File: src/rtl/fp_from_int_pkg.sv
`default_nettype none
// ============================================================================
// Module   : fp_from_int_pkg
// Purpose  : Shared fp helpers: exponent bias, min/max, clog2, packed IEEE754 type.
// Revision : 1.0 - initial release
// ============================================================================

`ifndef FP_IEEE754_MACRO
`define FP_IEEE754_MACRO
`define IEEE754(NX, NM) struct packed { logic sign; logic [(NX)-1:0] exp; logic [(NM)-1:0] mant; }
`endif

package fp_from_int_pkg;

    function automatic int EXP_OFFSET(input int nx);
        return (1 << (nx - 1)) - 1;
    endfunction

    function automatic int MIN(input int a, input int b);
        return (a < b) ? a : b;
    endfunction

    function automatic int MAX(input int a, input int b);
        return (a > b) ? a : b;
    endfunction

    function automatic int CLOG2(input int v);
        int r;
        r = 0;
        for (int i = 0; i < 31; i++) begin
            if ((1 << i) < v) r = i + 1;
        end
        return r;
    endfunction

endpackage

`default_nettype wire

File: src/rtl/fp_round_rne.sv
`default_nettype none
// ============================================================================
// Module   : fp_round_rne
// Purpose  : Round a normalised integer magnitude to packed IEEE754, nearest-even.
// Revision : 1.0 - initial release
// ============================================================================

module fp_round_rne
    import fp_from_int_pkg::*;
#(
    parameter int NI = 32,
    parameter int NX = 8,
    parameter int NM = 23,
    parameter int NE = 6
) (
    input  logic [NI-1:0]    mag,
    input  logic [NE-1:0]    exp_unb,
    input  logic             sign,
    output logic [NX+NM:0]   data,
    output logic             inexact
);

    localparam int FW = NI - 1;
    localparam int EW = MAX(NE, NX + 2);
    localparam logic signed [EW-1:0] c_bias    = EW'(EXP_OFFSET(NX));
    localparam logic signed [EW-1:0] c_exp_max = EW'((1 << NX) - 1);

    typedef `IEEE754(NX, NM) ieee_t;

    // Fraction bits below the hidden one, padded so guard/sticky vanish when NI-1 <= NM.
    logic [FW+NM+1:0]       w_ext;
    logic [NM-1:0]          w_mant;
    logic                   w_guard;
    logic                   w_sticky;
    logic                   w_round_up;
    logic [NM:0]            w_mant_inc;
    logic signed [EW-1:0]   w_biased;
    logic                   w_ovf;
    logic                   w_zero;
    ieee_t                  w_res;

    assign w_ext      = {mag[NI-2:0], {(NM + 2){1'b0}}};
    assign w_mant     = w_ext[FW+NM+1 -: NM];
    assign w_guard    = w_ext[FW+1];
    assign w_sticky   = |w_ext[FW:0];
    assign w_round_up = w_guard & (w_sticky | w_mant[0]);
    assign w_mant_inc = {1'b0, w_mant} + {{NM{1'b0}}, w_round_up};
    assign w_biased   = EW'($signed(exp_unb)) + $signed(EW'(w_mant_inc[NM])) + c_bias;
    assign w_ovf      = (w_biased >= c_exp_max);
    assign w_zero     = ~mag[NI-1];

    always_comb begin
        w_res = '0;
        if (!w_zero) begin
            w_res.sign = sign;
            if (w_ovf) begin
                w_res.exp  = '1;
                w_res.mant = '0;
            end else begin
                w_res.exp  = w_biased[NX-1:0];
                w_res.mant = w_mant_inc[NM-1:0];
            end
        end
    end

    assign data    = w_res;
    assign inexact = ~w_zero & (w_guard | w_sticky | w_ovf);

endmodule

`default_nettype wire

File: src/rtl/fp_from_int.sv
`default_nettype none
// ============================================================================
// Module   : fp_from_int
// Purpose  : Iterative integer to IEEE754 converter with valid/ready handshake.
// Revision : 1.0 - initial release
// ============================================================================

module fp_from_int
    import fp_from_int_pkg::*;
#(
    parameter int NI     = 32,
    parameter bit SIGNED = 1'b1,
    parameter int NX     = 8,
    parameter int NM     = 23
) (
    input  logic             clk,
    input  logic             rst,
    input  logic             in_valid,
    output logic             in_ready,
    input  logic [NI-1:0]    in_data,
    output logic             out_valid,
    input  logic             out_ready,
    output logic [NX+NM:0]   out_data,
    output logic             out_inexact
);

    localparam int NE = CLOG2(NI) + 1;
    localparam logic [NE-1:0] c_exp_top = NE'(NI - 1);

    typedef `IEEE754(NX, NM) ieee_t;
    typedef enum logic [1:0] {
        S_IDLE  = 2'd0,
        S_NORM  = 2'd1,
        S_ROUND = 2'd2,
        S_DONE  = 2'd3
    } state_t;

    state_t             r_state;
    logic [NI-1:0]      r_mag;
    logic [NE-1:0]      r_exp;
    logic               r_sign;
    ieee_t              r_result;
    logic               r_inexact;
    logic               r_out_valid;
    logic               r_in_ready;

    logic               w_sign;
    logic [NI-1:0]      w_mag;
    logic [NX+NM:0]     w_rnd_data;
    logic               w_rnd_inexact;

    // Negating the most negative value wraps to 2^(NI-1), which is the exact magnitude.
    assign w_sign = SIGNED & in_data[NI-1];
    assign w_mag  = w_sign ? (~in_data + NI'(1)) : in_data;

    fp_round_rne #(
        .NI (NI),
        .NX (NX),
        .NM (NM),
        .NE (NE)
    ) u_round (
        .mag     (r_mag),
        .exp_unb (r_exp),
        .sign    (r_sign),
        .data    (w_rnd_data),
        .inexact (w_rnd_inexact)
    );

    always_ff @(posedge clk) begin
        if (rst) begin
            r_state     <= S_IDLE;
            r_mag       <= '0;
            r_exp       <= '0;
            r_sign      <= 1'b0;
            r_result    <= '0;
            r_inexact   <= 1'b0;
            r_out_valid <= 1'b0;
            r_in_ready  <= 1'b0;
        end else begin
            case (r_state)
                S_IDLE: begin
                    r_in_ready <= 1'b1;
                    if (in_valid && r_in_ready) begin
                        r_in_ready <= 1'b0;
                        r_sign     <= w_sign;
                        r_mag      <= w_mag;
                        r_exp      <= c_exp_top;
                        if (w_mag == '0) begin
                            r_result    <= '0;
                            r_inexact   <= 1'b0;
                            r_out_valid <= 1'b1;
                            r_state     <= S_DONE;
                        end else begin
                            r_state <= S_NORM;
                        end
                    end
                end
                S_NORM: begin
                    if (r_mag[NI-1]) begin
                        r_state <= S_ROUND;
                    end else begin
                        r_mag <= r_mag << 1;
                        r_exp <= r_exp - NE'(1);
                    end
                end
                S_ROUND: begin
                    r_result    <= w_rnd_data;
                    r_inexact   <= w_rnd_inexact;
                    r_out_valid <= 1'b1;
                    r_state     <= S_DONE;
                end
                S_DONE: begin
                    if (out_ready) begin
                        r_out_valid <= 1'b0;
                        r_in_ready  <= 1'b1;
                        r_state     <= S_IDLE;
                    end
                end
                default: r_state <= S_IDLE;
            endcase
        end
    end

    assign in_ready    = r_in_ready;
    assign out_valid   = r_out_valid;
    assign out_data    = r_result;
    assign out_inexact = r_inexact;

endmodule

`default_nettype wire

File: config.mk
export PLATFORM = ihp-sg13g2
export DESIGN_NAME = fp_from_int
export DESIGN_NICKNAME = d
export VERILOG_FILES = /design/src/rtl/fp_from_int_pkg.sv /design/src/rtl/fp_round_rne.sv /design/src/rtl/fp_from_int.sv
export SDC_FILE = /design/constraint.sdc
export NUM_CORES = 1
export LEC_CHECK = 0
export ABC_AREA = 0
export ABC_CLOCK_PERIOD_IN_PS = 1720
export BUFFER_PORTS_ARGS = -buffer_cell sg13g2_buf_2
export CORE_ASPECT_RATIO = 1.5
export CORE_MARGIN = 20
export CORE_UTILIZATION = 46
export CTS_CLUSTER_DIAMETER = 30
export DETAILED_ROUTE_END_ITERATION = 12
export GPL_TIMING_DRIVEN = 1
export HOLD_SLACK_MARGIN = 0.15
export PLACE_DENSITY = 0.67
export SLEW_MARGIN = 10
export SYNTH_ARGS = -nofsm -noshare
export SYNTH_HDL_FRONTEND = slang
export SYNTH_SLANG_ARGS = --single-unit
File: constraint.sdc
create_clock -name clk -period 1.72 [get_ports clk]
set_clock_uncertainty 0.2 [all_clocks]
set_input_delay 0.172 -clock clk [delete_from_list [all_inputs] [get_ports clk]]
set_output_delay 0.172 -clock clk [all_outputs]
set_load 0.05 [all_outputs]
File: ihp-sg13g2_excerpts/config.mk
# Excerpt of ihp-sg13g2/config.mk
# The design's config.mk overrides what is set with ?=.
export DONT_USE_CELLS += \
sg13g2_lgcp_1 \
sg13g2_sighold \
sg13g2_slgcp_1 \
sg13g2_dfrbp_2
export IO_PLACER_V ?= Metal2
export IO_PLACER_H ?= Metal3
export CORE_MARGIN ?= 17.5
export PLACE_DENSITY ?= 0.65
export MIN_ROUTING_LAYER    ?= Metal2
export MAX_ROUTING_LAYER    ?= Metal5
File: ihp-sg13g2_excerpts/tech.lef
# Excerpt of ihp-sg13g2/lef/sg13g2_tech.lef
LAYER Metal2
  TYPE ROUTING ;
  DIRECTION VERTICAL ;
  PITCH 0.48 ;
  WIDTH 0.20 ;
END Metal2
LAYER Metal3
  TYPE ROUTING ;
  DIRECTION HORIZONTAL ;
  PITCH 0.42 ;
  WIDTH 0.20 ;
END Metal3
LAYER Metal4
  TYPE ROUTING ;
  DIRECTION VERTICAL ;
  PITCH 0.48 ;
  WIDTH 0.20 ;
END Metal4
LAYER Metal5
  TYPE ROUTING ;
  DIRECTION HORIZONTAL ;
  PITCH 0.42 ;
  WIDTH 0.20 ;
END Metal5
# Excerpt of ihp-sg13g2/lef/sg13g2_stdcell.lef
SITE CoreSite
  CLASS CORE ;
  SIZE 0.48 BY 3.78 ;
END CoreSite
File: ihp-sg13g2_excerpts/setRC.tcl
# Excerpt of ihp-sg13g2/setRC.tcl
# kohm/um and pF/um, for estimates until the routed wires are extracted.
set_layer_rc -layer Metal2 -resistance 2.53519E-03 -capacitance 1.69121E-04
set_layer_rc -layer Metal3 -resistance 1.54329E-03 -capacitance 1.82832E-04
set_layer_rc -layer Metal4 -resistance 6.31424E-04 -capacitance 1.66454E-04
set_layer_rc -layer Metal5 -resistance 6.84051E-04 -capacitance 8.57431E-05
set_wire_rc -signal -resistance 2.07259E-03 -capacitance 1.73072E-04
set_wire_rc -clock -resistance 2.48603E-03 -capacitance 1.44812E-04
File: ihp-sg13g2_excerpts/cells.lib
/* Parts of the Liberty data used for synthesis and timing (excerpt, values as in the source).
   Cells: for some kinds of gate, the type with the most total area after synthesis of the first
   run. It also covers part of the worst setup path after synthesis of the first run. Some of that
   path's arcs have their delay table, in full. Everything else is left out. */
/* ihp-sg13g2/lib/sg13g2_stdcell_typ_1p20V_25C.lib */
library (sg13g2_stdcell_typ_1p20V_25C) {
  delay_model : table_lookup;
  capacitive_load_unit (1,pf);
  leakage_power_unit : "1pW";
  time_unit : "1ns";
  voltage_unit : "1V";
  input_threshold_pct_fall : 50;
  input_threshold_pct_rise : 50;
  nom_temperature : 25;
  nom_voltage : 1.2;
  output_threshold_pct_fall : 50;
  output_threshold_pct_rise : 50;
  slew_lower_threshold_pct_fall : 20;
  slew_lower_threshold_pct_rise : 20;
  slew_upper_threshold_pct_fall : 80;
  slew_upper_threshold_pct_rise : 80;
  operating_conditions (sg13g2_stdcell_typ_1p20V_25C) {
    process : 1;
    temperature : 25;
    voltage : 1.2;
  }
  lu_table_template (TIMING_DELAY_7x7ds1) {
    variable_1 : input_net_transition;
    variable_2 : total_output_net_capacitance;
  }
  cell (sg13g2_a21o_1) {
    area : 12.7008;
    cell_leakage_power : 158.296;
    pin (X) {
      direction : "output";
      function : "((A1*A2)+B1)";
    }
    pin (A1) {
      direction : "input";
      capacitance : 0.00271758;
      rise_capacitance : 0.00270998;
      fall_capacitance : 0.00272519;
    }
    pin (A2) {
      direction : "input";
      capacitance : 0.00280734;
      rise_capacitance : 0.00285139;
      fall_capacitance : 0.00276328;
    }
    pin (B1) {
      direction : "input";
      capacitance : 0.00263163;
      rise_capacitance : 0.00269596;
      fall_capacitance : 0.00256731;
    }
  }
  cell (sg13g2_dfrbpq_1) {
    area : 48.9888;
    cell_leakage_power : 510.516;
    pin (Q) {
      direction : "output";
      function : "IQ";
      timing () {
        related_pin : "CLK";
        timing_sense : non_unate;
        timing_type : rising_edge;
        cell_rise (TIMING_DELAY_7x7ds1) {
          index_1 ("0.0186, 0.0966, 0.174, 0.3294, 0.6408, 1.263, 2.5074");
          index_2 ("0.001, 0.0234, 0.039, 0.0648, 0.108, 0.18, 0.3");
          values ( \
            "0.156312, 0.221556, 0.264872, 0.336742, 0.456284, 0.655461, 0.98727", \
            "0.193883, 0.259702, 0.303134, 0.374646, 0.494267, 0.693571, 1.02603", \
            "0.219552, 0.28525, 0.328671, 0.400172, 0.519756, 0.718981, 1.05283", \
            "0.258003, 0.323679, 0.367198, 0.438686, 0.558207, 0.75734, 1.0894", \
            "0.313349, 0.378983, 0.422406, 0.494019, 0.613563, 0.812697, 1.14462", \
            "0.389671, 0.455303, 0.498808, 0.570266, 0.689911, 0.889149, 1.22102", \
            "0.492522, 0.55849, 0.601935, 0.673454, 0.793027, 0.992345, 1.32417" \
          );
        }
      }
    }
    pin (CLK) {
      direction : "input";
      capacitance : 0.00276968;
      rise_capacitance : 0.00296935;
      fall_capacitance : 0.00253673;
    }
    pin (D) {
      direction : "input";
      capacitance : 0.00141962;
      rise_capacitance : 0.00140953;
      fall_capacitance : 0.00142972;
    }
    pin (RESET_B) {
      direction : "input";
      capacitance : 0.00508666;
      rise_capacitance : 0.00509659;
      fall_capacitance : 0.00507838;
    }
    ff (IQ,IQN) {
      clear : "RESET_B'";
      clocked_on : "CLK";
      next_state : "D";
    }
  }
  cell (sg13g2_nand3_1) {
    area : 9.072;
    cell_leakage_power : 87.1848;
    pin (Y) {
      direction : "output";
      function : "!(A*B*C)";
    }
    pin (A) {
      direction : "input";
      capacitance : 0.00287977;
      rise_capacitance : 0.00291574;
      fall_capacitance : 0.0028438;
    }
    pin (B) {
      direction : "input";
      capacitance : 0.00300949;
      rise_capacitance : 0.00311491;
      fall_capacitance : 0.00290407;
    }
    pin (C) {
      direction : "input";
      capacitance : 0.00297917;
      rise_capacitance : 0.00310025;
      fall_capacitance : 0.00285809;
    }
  }
  cell (sg13g2_nor4_1) {
    area : 10.8864;
    pin (Y) {
      direction : "output";
      function : "!(A+B+C+D)";
      timing () {
        related_pin : "D";
        timing_sense : negative_unate;
        timing_type : combinational;
        cell_rise (TIMING_DELAY_7x7ds1) {
          index_1 ("0.0186, 0.0966, 0.174, 0.3294, 0.6408, 1.263, 2.5074");
          index_2 ("0.001, 0.0234, 0.039, 0.0648, 0.108, 0.18, 0.3");
          values ( \
            "0.0712824, 0.340684, 0.524092, 0.827121, 1.33399, 2.17858, 3.58569", \
            "0.0957404, 0.36616, 0.550425, 0.854404, 1.36177, 2.2068, 3.61504", \
            "0.114737, 0.393262, 0.577371, 0.881373, 1.38924, 2.23396, 3.64324", \
            "0.142229, 0.450934, 0.636209, 0.939482, 1.44672, 2.29249, 3.70033", \
            "0.181979, 0.553765, 0.752806, 1.06226, 1.56895, 2.41377, 3.82111", \
            "0.239627, 0.705366, 0.941185, 1.28362, 1.81035, 2.65385, 4.05714", \
            "0.326447, 0.919395, 1.21411, 1.62979, 2.23262, 3.13332, 4.55137" \
          );
        }
      }
    }
    pin (A) {
      direction : "input";
      capacitance : 0.00298675;
      rise_capacitance : 0.0029524;
      fall_capacitance : 0.00302109;
    }
    pin (B) {
      direction : "input";
      capacitance : 0.003003;
      rise_capacitance : 0.00299387;
      fall_capacitance : 0.00301212;
    }
    pin (C) {
      direction : "input";
      capacitance : 0.00297233;
      rise_capacitance : 0.00298617;
      fall_capacitance : 0.00295848;
    }
    pin (D) {
      direction : "input";
      capacitance : 0.00283259;
      rise_capacitance : 0.00292446;
      fall_capacitance : 0.00274073;
    }
  }
  cell (sg13g2_xnor2_1) {
    area : 14.5152;
    cell_leakage_power : 194.767;
    pin (Y) {
      direction : "output";
      function : "!(A^B)";
    }
    pin (A) {
      direction : "input";
      capacitance : 0.00562179;
      rise_capacitance : 0.00565498;
      fall_capacitance : 0.0055886;
    }
    pin (B) {
      direction : "input";
      capacitance : 0.00508831;
      rise_capacitance : 0.00510961;
      fall_capacitance : 0.00506701;
    }
  }
}
Yosys cells after proc, flatten, opt, wreduce, memory -nomap -nowiden

Cells that the tools add are included.

$lt $le $gt $ge: 1
Bitwise operators: 6
Multiplexer cells: 27
Equality and inequality tests: 8
Add/subtract/negate cells: 5
Reductions and logical operators: 15

Operators by type and width:

| operator                                                                             | number |
|---|---|
| 32-bit 2-to-1 mux                                                                    | 6 |
| 32-bit one-hot mux with 2 select lines                                               | 2 |
| 32-bit by 1-bit adder with 32-bit output, second input constant                      | 1 |
| 32-bit zero test                                                                     | 1 |
| 32-bit NOT                                                                           | 1 |
| 31-bit 2-to-1 mux                                                                    | 1 |
| 23-bit by 1-bit adder with 24-bit output                                             | 1 |
| 6-bit 2-to-1 mux                                                                     | 2 |
| 6-bit one-hot mux with 2 select lines                                                | 1 |
| 10-bit by 8-bit adder with 10-bit output, second input constant                      | 1 |
| 10-bit by 9-bit greater-or-equal comparator with 1-bit output, second input constant | 1 |
| 2-bit inequality test, second input constant                                         | 5 |
| 3-bit AND reduction                                                                  | 3 |
| 2-bit 2-to-1 mux                                                                     | 4 |
| 2-bit one-hot mux with 4 select lines                                                | 1 |
| 6-bit by 2-bit adder with 7-bit output                                               | 1 |
| 1-bit 2-to-1 mux                                                                     | 7 |
| 7-bit OR reduction                                                                   | 1 |
| 2-bit AND reduction                                                                  | 3 |
| 2-bit nonzero test                                                                   | 3 |
| 6-bit by 1-bit subtractor with 6-bit output, second input constant                   | 1 |
| 2-bit == test, second input constant                                                 | 2 |
| 1-bit one-hot mux with 2 select lines                                                | 2 |
| 4-bit AND reduction                                                                  | 1 |
| other kinds (7)                                                                      | 10 |

Output and inout port bits: 35
Input bits: 36
Word-level logic and storage cells: 73
Register bits after elaboration: 76

Depth between registers and ports, before layout

Gate-level depths: netlist of the first run.

Depth after elaboration: 10
Gate-level depth with buffers: 9
Depth with buffers taken out: 5

Modules after synthesis

From an unflattened synthesis of the first run, not the netlist that was laid out.

Cells, all modules: 649
Area, all modules: 9,228.5 sq um

Modules (own cells, without submodules):

| module       | cells each | sequential area each (sq um) | instances | area each (sq um) |
|---|---|---|---|---|
| fp_from_int  | 525        | 3,723.1                      | 1         | 7,974.8 |
| fp_round_rne | 124        | 0.0                          | 1         | 1,253.8 |

Least setup slack after synthesis of the first run

OpenSTA, ideal clock, no wires.

Kind: register -> register
Start: reg r_in_ready (netlist: in_ready)
End: reg r_result (netlist bit out_data[10])
Arrival time: 1.221 ns
Period minus slack after synthesis: 1.540 ns
Stages on the path, launching flop included: 9
Setup slack: 0.180 ns
Buffers on the path: 3
Data required time: 1.401 ns
Library setup time: 0.119 ns
Cells stage by stage: dfrbpq_1 > nand2_1 > nor4_1 > nand4_1 > buf_4 > and2_1 > buf_8 > buf_16 > a21o_1

Word-level cells in the longest chain between the ends: 3

Ends and longest elaborated chain:

| element                         | RTL line           | RTL |
|---|---|---|
| from (decl)                     | fp_from_int.sv:45  | `logic r_in_ready;` |
| from (signal assigned)          | fp_from_int.sv:78  | `r_in_ready <= 1'b0;` |
| from (signal assigned)          | fp_from_int.sv:82  | `r_in_ready <= 1'b1;` |
| from (signal assigned)          | fp_from_int.sv:84  | `r_in_ready <= 1'b0;` |
| 1-bit logical AND               | fp_from_int.sv:83  | `if (in_valid && r_in_ready) begin` |
| 2-bit inequality test (no line) | n/a                |  |
| 3-bit AND reduction (no line)   | n/a                |  |
| to (signal assigned)            | fp_from_int.sv:107 | `r_result <= w_rnd_data;` |
| to (decl)                       | fp_from_int.sv:42  | `ieee_t r_result;` |

Every way passes these cells.
A chain may end at the register's enable or synchronous reset.

Worst setup path after layout of the first run

Start: in in_data[0]
End: reg r_mag[12]

Word-level cells in the longest chain between the ends: 5

Ends and longest elaborated chain:

| element                                  | RTL line           | RTL |
|---|---|---|
| from (decl)                              | fp_from_int.sv:20  | `input logic [NI-1:0] in_data,` |
| 32-bit NOT                               | fp_from_int.sv:54  | `assign w_mag = w_sign ? (~in_data + NI'(1)) : in_data;` |
| 32-bit by 1-bit adder with 32-bit output | fp_from_int.sv:54  |  |
| 32-bit 2-to-1 mux                        | fp_from_int.sv:54  |  |
| 32-bit 2-to-1 mux                        | fp_from_int.sv:83  |  |
| 32-bit one-hot mux with 2 select lines   | fp_from_int.sv:80  | `case (r_state)` |
| to (signal assigned)                     | fp_from_int.sv:86  | `r_mag <= w_mag;` |
| to (signal assigned)                     | fp_from_int.sv:102 | `r_mag <= r_mag << 1;` |
| to (decl)                                | fp_from_int.sv:39  | `logic [NI-1:0] r_mag;` |

Every way passes these cells. The select of a mux whose other input is x is not followed.

The excerpt's cells in the synthesized netlist of the first run

Cells by type:

| cell             | number | area (sq um) |
|---|---|---|
| dfrbpq_1         | 76     | 3,723.1 |
| nand3_1          | 52     | 471.7 |
| a21o_1           | 30     | 381.0 |
| xnor2_1          | 24     | 348.4 |
| nor4_1           | 11     | 119.8 |
| other types (28) | 392    | 3,908.9 |
| all cells        | 585    | 8,952.9 |

Slew, load and delay along the worst setup path after synthesis of the first run

OpenSTA, ideal clock, no wires.

Kind: register -> register
Launch clock arrival: 0.0000 ns

Arcs:

| cell     | arc      | transitions  | input slew (ns) | fanout | output load (pF) | arc delay (ns) |
|---|---|---|---|---|---|---|
| dfrbpq_1 | CLK to Q | rise to rise | 0.0000          | 4      | 0.0585           | 0.3101 |
| nand2_1  | A to Y   | rise to fall | 0.2437          | 5      | 0.0171           | 0.1831 |
| nor4_1   | D to Y   | fall to rise | 0.1443          | 1      | 0.0031           | 0.1335 |
| nand4_1  | D to Y   | rise to fall | 0.1302          | 1      | 0.0036           | 0.1374 |
| buf_4    | A to X   | fall to fall | 0.0850          | 9      | 0.0231           | 0.1098 |
| and2_1   | B to X   | fall to fall | 0.0345          | 1      | 0.0084           | 0.0876 |
| buf_8    | A to X   | fall to fall | 0.0382          | 7      | 0.0333           | 0.0838 |
| buf_16   | A to X   | fall to fall | 0.0286          | 10     | 0.0276           | 0.0726 |
| a21o_1   | A2 to X  | fall to fall | 0.0215          | 1      | 0.0014           | 0.1030 |

Arrival time: 1.2208 ns
Data required time: 1.4006 ns
Setup slack: 0.1797 ns

==> results of run 1 <==
## power groups by stage
stage | sequential [mW] | combinational, mW | clock (mW)
global route | 2.70 | 0.936 | 2.10
global placement | 2.71 | 0.731 | 0
floorplan | 2.69 | 0.569 | 0
finish | 2.69 | 0.856 | 1.98
detailed placement | 2.71 | 0.744 | 0
CTS | 2.69 | 0.834 | 2.01
## layout make-up
cell class	instances	area, µm²	area share, %
clock inverters	4	21.8	0.179
inverters	18	99.8	0.820
flip-flops and latches	76	3720	30.6
multi-input cells	429	4530	37.2
tie cells	76	552	4.53
clock buffers	17	749	6.16
repair buffers	230	2500	20.5
## path summary, 6_finish.rpt
path / endpoint
worst max-delay path: r_mag[12]$_SDFFE_PP0P_
worst min-delay path: out_data[29]$_SDFFE_PP0P_
worst max register to register: out_data[21]$_SDFFE_PP0P_
worst min register to register: out_data[29]$_SDFFE_PP0P_
## metal layers
layer   global-route usage, %  routed length, µm
Metal2                   21.8              10800
Metal3                   12.2               8210
Metal4                      0                665
Metal5                      0                  0
## kinds of logic (layout without fill, tap and decap cells)
logic type                Yosys count  after routing
AOI/OAI and AO/OA                 132            132
muxes                               8              8
other                               1             76
and+or+nand+nor                   249            249
DFF                                76             76
xor gates and xnor gates           40             40
buffers and inverters              79            269
## synth_stat cells, types with 6 or more instances
master     n
a21o_1    30
a21oi_1   34
a22oi_1   31
and2_1    12
and3_1    11
buf_1     38
buf_2     12
buf_4      6
dfrbpq_1  76
inv_1     18
mux2_1     8
nand2_1   35
nand3_1   52
nand3b_1   6
nand4_1   20
nor2_1    37
nor3_1    19
nor4_1    11
o21ai_1   32
or2_1     16
or3_1      7
xnor2_1   24
xor2_1    16
## what timing repair did
| action | 4_1_cts | 5_1_grt |
|---|---|---|
| hold buffers | 73 | 0 |
| resized for setup | 0 | 14 |
| setup endpoints to repair | 0 | 35 |
| setup buffers | 0 | 12 |
| hold endpoints to repair | 71 | 0 |
## flip-flops by register name (all words and copies together) (netlist names)
signal / count
in_ready: 1
out_data: 32
out_inexact: 1
out_valid: 1
r_exp: 6
r_mag: 32
r_sign: 1
r_state: 2
## worst max-delay path: cells and delay by family
kind | cells | cell delay [ns]
AOI/OAI and AO/OA | 2 | 0.28
xor gates and xnor gates | 1 | 0.12
buffers and inverters | 4 | 0.68
and+or+nand+nor | 2 | 0.40
==> flow_summary.toml, run 1 <==
[status]
status = "complete, but fails checks"
violations = "max-fanout violations"

[placement]
placed_cells = 746
dpl-instance-area_mm2 = 0.0101
gp_congestion = 0.526
placement.io_buffers = 70
dpl.hpwl_um = 14900
dp_slack_ns = 0.0579

[power]
power.net_switching_mw = 1.17
cell_internal_pwr_mw = 4.36
p_per_area_mw_per_mm2 = 454
power.total_mw = 5.53
power.share.combinational_pct = 15.5
ir_worst_vdd_mv = 11.3
sequentialPowerShare_pct = 48.7
power_frac_clock_pct = 35.8
power_leakage_nw = 498
p_sw_share_pct = 21.2

[job]
drv_cap = 0

[global_routing]
global_route.overflow_total = 0
grt_pass1_vias = 5033
grt_antenna_before_repair = 0
gr-usage-all-layers_pct = 8.24
maximum_number_of_pins_on_one_net_before_global_route_repair = 17
grt_first_pass_wirelength_um = 31000

[floorplan]
die-width_um = 154
ports_placed_on_the_boundary = 71
core.rowCount = 44
floorplan.initialDensity_pct = 47.5
core-area_mm2 = 0.0188
die_area_mm2 = 0.0325
die-height_um = 211
n_tap_cell = 0

[synth]
synth.avg_cell_area_um2 = 15.3
netlist.area_leader.share_pct = 41.6
largest_family_of_logic_cells_by_synthesized_area = "simple AND/OR/NAND/NOR gates"
netlist_instances = 585
synth-warning-count = 1
synth_top_flop_cell = "dfrbpq_1"
seq_area_frac_synth_pct = 41.6
yosys.area_share.xor_xnor_pct = 6.49
synth_simple_gate_area_share_pct = 26.8
proportion_of_synthesized_area_in_mux_cells_pct = 1.62
synth_compound_area_share_pct = 15.5
post_synth_main_area_contributors = "dfrbpq_1 42%, nand3_1 5.3%, a21o_1 4.3%, xnor2_1 3.9%, a22oi_1 3.8%"
synthDominantAreaCellType = "dfrbpq_1"
synth.cell_area_mm2 = 0.00895
synth_cell_types = 33
ys_ff_latch = 76

[worst_hold_path]
worstHoldPathType = "reg2reg"
worst_hold_path.num_cells = 2
hp-start = "out_data[29]$_SDFFE_PP0P_"

[timing]
fanout_violations = 1
rsz0062_at_grt = "yes"
layout_min_cycle_time_ns = 1.68
fin_hold_ws_ns = 0.149
finalHoldViolCount = 0
layout_worst_path_cycle_share_pct = 97.4
slew_headroom_pct = 88.2
finalSetupViolCount = 0
report.final.slew_viol_count = 0
setup_total_negative_slack_ns = 0
setup_ws_ns = 0.0442
worst_slew_pin_slew_ns = 0.296
clock.fmax_mhz = 597

[clock_network]
clock_buffer_count_from_cts = 17
cts_tree = "built"
cts.root.buffer_cell = "buf_8"
clock_sink_count = 76
maximum_level_of_the_cts_h_tree = 4
clkLatencyLatePin_ns = 0.29
worst_setup_hold_path_clk_slew_ns = 0.03
max_buffers_root_to_sink = 2

[routing]
drt_first_iter_violations = 307
ant_nets = 0
drc_errors = 0
drt-vias-per-instance = 5.90
dr_total_vias = 5019
routedWlPerCell_um = 23.1
detail_route.first_pass.iterations = 4
drt-total-wl_um = 19700

[final_layout]
fin_nets = 884
layout.cells.most_common_list = "82 x buf_2, 76 x dfrbpq_1, 76 x tiehi"
syn2layout_area_growth_pct = 35.9
leading_cell_type_in_the_layout_fill_and_taps_excluded = "buf_2"
antenna_diode_instance_count = 0
final_core_utilization_pct = 64.6
fillers = 979
finalNonFillerCells = 850
final_layout_size_suffix_gt1_share_pct = 13.4
final_area_mm2 = 0.0122

[setup_path]
worst_path_most_repeated_cell = "buf_2"
reg2reg_depth = 7
ff2ff_setup_slack_ns = 0.17
crit_path_max_fanout = 5
path_class = "in2reg"
worstPathCellList = "dlygate4sd3_1, buf_2, nor4_2, buf_2, buf_1, nand4_1, o21ai_1, xnor2_1, a21o_1"
critPathLaunchType = "input port"
slowest_stage = "dlygate4sd3_1"
critPathArrivalTime_ns = 1.65
delay_of_the_slowest_critical_path_stage_ns = 0.36
worst_setup_path_end_kind = "flop"
regToRegStartpoint = "r_mag[14]$_SDFFE_PP0P_"
startpoint = "in_data[0]"
required_ns = 1.70
Power figures use the tool's default switching activity.
==> run 2, diff against run 1 <==
- ABC_AREA: 0 -> 1
==> run 2 against run 1 <==
Effect of this change: the flow finishes with violations (max-fanout violations, negative setup slack); via count increased by 9.9%; die area shrank 1.9%; cell area up 11%; utilization up 9.7 points; final cell count rose by 20%; sequential share of layout area fell by 3.1 points; sequential power down 4%; global-route usage up 0.72 points; total power down 1.6%; flip-flop and latch count stayed put; synthesized cell count rose by 3.2%; critical endpoint is now out_data[2]$_SDFFE_PP0P_; largest power group unchanged.
==> flow_summary.toml, run 2 <==
[status]
status = "complete, but fails checks"
violations = "max-fanout violations, negative setup slack"

[setup_path]
worst_path_dominant_cell_family = "simple AND/OR/NAND/NOR gates"
startpoint = "in_data[7]"
reg2reg_depth = 18
slowest_stage = "dlygate4sd3_1"
delay_of_the_slowest_critical_path_stage_ns = 0.39
required_ns = 1.69
critPathArrivalTime_ns = 2.31
crit_path_max_fanout = 8
worst_path_most_repeated_cell = "nand2_2"
worst-path-buf-inv = 7
critPathLaunchType = "input port"
cp.depth = 20
worst_setup_path_end_kind = "flop"
r2r_end = "out_data[28]$_SDFFE_PP0P_"
ff2ff_setup_slack_ns = -0.60
path_class = "in2reg"
regToRegStartpoint = "r_mag[8]$_SDFFE_PP0P_"
worstPathCellList = "buf_2, dlygate4sd3_1, inv_2, nand4_1, nor3_2, nand4_1, nor3_2, buf_1, nand3_1, buf_4, nand2_2, nand2b_2, nand2_2, nand3_1, nand2_2, nand2_2, buf_8, buf_16, nand2_2, a21oi_2"

[synth]
netlist_instances = 604
synth-warning-count = 1
synth.cell_area_mm2 = 0.00874
seq_area_frac_synth_pct = 42.6
post_synth_most_frequent_cells = "76 x dfrbpq_1, 61 x inv_1, 60 x a21oi_1"
synth_most_common_cell = "dfrbpq_1"
synth_top_flop_cell = "dfrbpq_1"
ys_ff_latch = 76
netlist.area_leader.share_pct = 42.6
synth.avg_cell_area_um2 = 14.5
post_synth_main_area_contributors = "dfrbpq_1 43%, a21oi_1 6.2%, nand3_1 5.7%, a21oi_2 5.5%, nand2_2 4.9%"
synth_cell_types = 31
synthDominantAreaCellType = "dfrbpq_1"

[global_routing]
grt_first_pass_wirelength_um = 33400
grt_antenna_before_repair = 0
maximum_number_of_pins_on_one_net_before_global_route_repair = 17
grt_pass1_vias = 5453
gr-usage-all-layers_pct = 8.95
global_route.overflow_total = 0

[routing]
drt-total-wl_um = 21200
drt_first_iter_violations = 325
drt-vias-per-instance = 5.42
route.metal4.wl_um = 1060
routed-wl-metal3_um = 8160
ant_nets = 0
detail_route.first_pass.iterations = 5
route.layer.metal2.wl_um = 12000
dr_total_vias = 5514
drc_errors = 0
routedWlPerCell_um = 20.9

[final_layout]
final_layout_size_suffix_gt1_share_pct = 24.5
leading_cell_type_in_the_layout_fill_and_taps_excluded = "buf_1"
syn2layout_area_growth_pct = 55.3
final_core_utilization_pct = 74.3
fin_nets = 1041
antenna_diode_instance_count = 0
layout.cells.most_common_list = "174 x buf_1, 83 x buf_2, 78 x dlygate4sd3_1"

[timing]
finalHoldViolCount = 0
setup_ws_ns = -0.618
finalSetupViolCount = 48
layout_worst_path_cycle_share_pct = 136
clock.fmax_mhz = 428
worst_slew_pin_slew_ns = 0.240
report.final.slew_viol_count = 0
slew_headroom_pct = 90.4
layout_min_cycle_time_ns = 2.34
setup_total_negative_slack_ns = -22.78
fanout_violations = 1
rsz0062_at_grt = "yes"

[clock_network]
clkLatencyLatePin_ns = 0.30
clock_sink_count = 76
clock_buffer_count_from_cts = 17
cts_tree = "built"
cts.root.buffer_cell = "buf_8"
maximum_level_of_the_cts_h_tree = 4
max_buffers_root_to_sink = 2
worst_setup_hold_path_clk_slew_ns = 0.03

[placement]
dpl.hpwl_um = 14500
placement.io_buffers = 70
dp_slack_ns = -0.637
gp_congestion = 0.528

[power]
power_leakage_nw = 403
ir_worst_vdd_mv = 6.95
p_per_area_mw_per_mm2 = 401

[floorplan]
die-width_um = 153
n_tap_cell = 0
die-height_um = 209
floorplan.initialDensity_pct = 47.9
die_area_mm2 = 0.0318
core-area_mm2 = 0.0183
core.rowCount = 43
ports_placed_on_the_boundary = 71

[worst_hold_path]
worst_hold_path.num_cells = 6
worstHoldPathType = "in2reg"
hp-start = "in_data[10]"
min_delay_worst_endpoint = "r_mag[14]$_SDFFE_PP0P_"

[job]
drv_cap = 0
[run 2: cell count changes in the layout (fill, tap and decap cells not counted), moves of 11 or more]
cell	change
buf_1	+101
nand2_2	+45
a21oi_2	+38
inv_1	+35
a21o_1	-26
a21oi_1	+21
nor2_2	+20
xnor2_1	-20
nand2b_1	+17
or2_1	-16
xor2_1	-14
nor3_1	-12
nor3_2	+12
nand4_1	-11
[run 2: logic make-up after synthesis]
kind of cell	Yosys count	share of synthesized area, %
and+or+nand+nor	267	28.4
AOI/OAI and AO/OA	157	19.3
buffers and inverters	97	8.66
DFF	76	42.6
xor gates and xnor gates	6	0.997
other	1	0.0831
[run 2: layout make-up]
type                    instances  area [µm²]
fillers                       817        4690
multi-input cells             430        4400
flip-flops and latches         76        3730
repair buffers                343        3690
clock buffers                  28         829
tie cells                      76         552
inverters                      61         348
clock inverters                 4        21.8
[run 2: per-layer routing]
| layer | GRT usage (%) | part of all wire (%) | up-vias |
|---|---|---|---|
| Metal5 | 0 | 0.28 | - |
| Metal4 | 0.254 | 5.0 | 8 |
| Metal3 | 12.4 | 38 | 172 |
| Metal2 | 24.6 | 56 | 2475 |
| Metal1 | - | - | 2859 |
[run 2: power breakdown]
group          total, mW  internal (mW)  switching, mW
combinational      0.779          0.348          0.431
sequential          2.58           2.53         0.0523
clock               2.08           1.47          0.613
[run 2: worst min-delay path: cells and delay by family]
kind / cells / cell delay, ns
buffers and inverters: 2 / 0.16
AND/OR/NAND/NOR: 3 / 0.19
AO/OA/AOI/OAI: 1 / 0.06
[run 2: how the worst max path moves through the flow]
stage                                     end  slack (ns)
floorplan           out_data[10]$_SDFFE_PP0P_       -0.59
global placement    out_data[29]$_SDFFE_PP0P_       -0.57
detailed placement  out_data[23]$_SDFFE_PP0P_       -0.64
CTS                 out_data[28]$_SDFFE_PP0P_       -0.54
global route         out_data[4]$_SDFFE_PP0P_       -0.75
finish               out_data[2]$_SDFFE_PP0P_       -0.62
[run 2: through the flow]
step | cell area, µm² | std cells | hold WS, ns | power [mW]
after CTS | 13300 | 1015 | 0.153 | 5.41
after global placement | 10800 | 876 | 0.0875 | 3.20
after detailed placement | 10800 | 876 | 0.0919 | 3.22
after global routing | 13600 | 1018 | 0.143 | 5.63
after floorplan | 9300 | 679 | 0.0919 | 3.01
final | 13600 | 1018 | 0.113 | 5.44
[run 2: repair_timing]
item	CTS	global route
endpoints found under the setup margin	37	61
gates cloned	0	0
pin swaps	8	37
endpoints found under the hold margin	73	6
gates resized for setup	21	44
setup buffers	31	20
hold buffers	78	5
==> run 3, diff against run 2 <==
- CORE_ASPECT_RATIO: 1.5 -> not set
==> run 3 against run 2 <==
Effect of this change: the run still ends with max-fanout violations, negative setup slack unresolved; utilization is 0.13 points higher; maximum frequency increased by 0.65%; flip-flop and latch count did not move.
==> flow_summary.toml, run 3 (synthesized netlist as in run 2, its figures left out) <==
[timing]
worst_slew_pin_slew_ns = 0.243
setup_ws_ns = -0.603
finalHoldViolCount = 0
layout_min_cycle_time_ns = 2.32
rsz0062_at_grt = "yes"
layout_worst_path_cycle_share_pct = 135
finalSetupViolCount = 48
fanout_violations = 1
slew_headroom_pct = 90.3
report.final.slew_viol_count = 0
clock.fmax_mhz = 431

[routing]
detail_route.first_pass.iterations = 4
drt-total-wl_um = 21900
route.layer.metal2.wl_um = 11500
routedWlPerCell_um = 21.0
route.metal4.wl_um = 992
drt-vias-per-instance = 5.32
drt_first_iter_violations = 269
highest-signal-layer = "Metal5"
drc_errors = 0
dr_total_vias = 5535
ant_nets = 0
routed-wl-metal3_um = 9320

[global_routing]
maximum_number_of_pins_on_one_net_before_global_route_repair = 17
gr-usage-all-layers_pct = 9.28
grt_first_pass_wirelength_um = 34100
grt_pass1_vias = 5569
grt_antenna_before_repair = 0
global_route.overflow_total = 0

[floorplan]
floorplan.initialDensity_pct = 48.1
n_tap_cell = 0
core.rowCount = 35
die_area_mm2 = 0.0316
core-area_mm2 = 0.0182
ports_placed_on_the_boundary = 71
die-width_um = 178
die-height_um = 178

[status]
violations = "max-fanout violations, negative setup slack"
status = "complete, but fails checks"

[placement]
dp_slack_ns = -0.821
dpl-instance-area_mm2 = 0.0108
placement.io_buffers = 70
gp_congestion = 0.530
dpl.hpwl_um = 15400

[clock_network]
worst_setup_hold_path_clk_slew_ns = 0.04
clock_buffer_count_from_cts = 17
clkLatencyLatePin_ns = 0.34
maximum_level_of_the_cts_h_tree = 4
clock_sink_count = 76
max_buffers_root_to_sink = 2
cts_tree = "built"
cts.root.buffer_cell = "buf_4"

[job]
drv_cap = 0

[final_layout]
final_area_mm2 = 0.0135
leading_cell_type_in_the_layout_fill_and_taps_excluded = "buf_1"
antenna_diode_instance_count = 0
fin_nets = 1064
final_layout_size_suffix_gt1_share_pct = 23.8
layout.cells.most_common_list = "181 x buf_1, 89 x buf_2, 86 x dlygate4sd3_1"
syn2layout_area_growth_pct = 54.7
fillers = 810

[power]
p_per_area_mw_per_mm2 = 343
power_leakage_nw = 397
ir_worst_vdd_mv = 24.3

[worst_hold_path]
worst_hold_path.num_cells = 6
min_delay_worst_endpoint = "r_mag[13]$_SDFFE_PP0P_"
worstHoldPathType = "in2reg"
hp-start = "in_data[11]"

[setup_path]
critPathArrivalTime_ns = 2.33
worst_setup_path_end_kind = "flop"
required_ns = 1.72
ff2ff_setup_slack_ns = -0.50
crit_path_max_fanout = 8
critPathLaunchType = "input port"
r2r_end = "out_data[29]$_SDFFE_PP0P_"
regToRegStartpoint = "r_mag[8]$_SDFFE_PP0P_"
path_class = "in2reg"
reg2reg_depth = 16
## run 3: changes by cell type in the layout (fill, tap and decap cells not counted), sizes merged
cell         before  now
buf             293  306
dlygate4sd3      78   86
dlygate4sd2       0    1
## run 3: through the flow
step | std cells | utilization, % | hold slack, ns | setup TNS (ns) | power [mW]
after floorplan | 679 | - | 0.0919 | -22.52 | 3.01
after global placement | 884 | 59.5 | 0.0896 | -27.38 | 3.19
after detailed placement | 884 | 59.5 | 0.0924 | -32.44 | 3.21
after CTS | 1017 | 72.0 | 0.166 | -15.73 | 4.58
after global routing | 1040 | 74.4 | 0.155 | -26.70 | 4.82
final | 1040 | 74.4 | 0.137 | -22.02 | 4.64
## run 3: how the worst max path moves through the flow
stage	from	endpoint	slack, ns	depth (start not counted)
CTS	r_mag[7]$_SDFFE_PP0P_	out_data[29]$_SDFFE_PP0P_	-0.51	16
finish	in_data[8]	out_data[3]$_SDFFE_PP0P_	-0.60	18
floorplan	in_data[0]	out_data[10]$_SDFFE_PP0P_	-0.59	19
global route	in_data[8]	out_data[3]$_SDFFE_PP0P_	-0.71	18
detailed placement	in_data[0]	out_data[28]$_SDFFE_PP0P_	-0.82	18
global placement	in_data[0]	out_data[28]$_SDFFE_PP0P_	-0.70	17
## run 3: cell type report
cell class	count	area (µm²)	area share, %
multi-input cells	430	4370	32.4
tie cells	76	552	4.08
repair buffers	366	4020	29.8
inverters	61	356	2.63
clock buffers	27	464	3.44
clock inverters	4	21.8	0.161
flip-flops and latches	76	3730	27.6
## run 3: what timing repair did
| action | 4_1_cts | 5_1_grt |
|---|---|---|
| endpoints found under the hold margin | 75 | 6 |
| resized for setup | 29 | 51 |
| hold buffers | 87 | 5 |
| endpoints found under the setup margin | 41 | 67 |
| setup buffers | 18 | 49 |
| pin swaps | 15 | 31 |
## run 3: critical path, cell delays in order
cell and delay [ns]:
buf_2 0.06, dlygate4sd3_1 0.39, inv_2 0.03, nand4_1 0.13, nor3_2 0.13, nand4_1 0.11, buf_2 0.12, nor3_2 0.15
nand3_1 0.15, nand2_1 0.07, xor2_1 0.14, nand3_1 0.21, nand2_2 0.09, nand2_2 0.06, buf_8 0.12, buf_16 0.09
nand2_2 0.04, a21oi_2 0.05
## run 3: power by group
group          switching [mW]  internal (mW)
clock network           0.486          0.772
registers              0.0515           2.52
logic                   0.435          0.373
## run 3: per-layer routing
layer	up-vias	GRT usage, %
Metal4	4	0.217
Metal2	2433	23.3
Metal3	186	14.6
Metal1	2912	-
Metal5	-	0
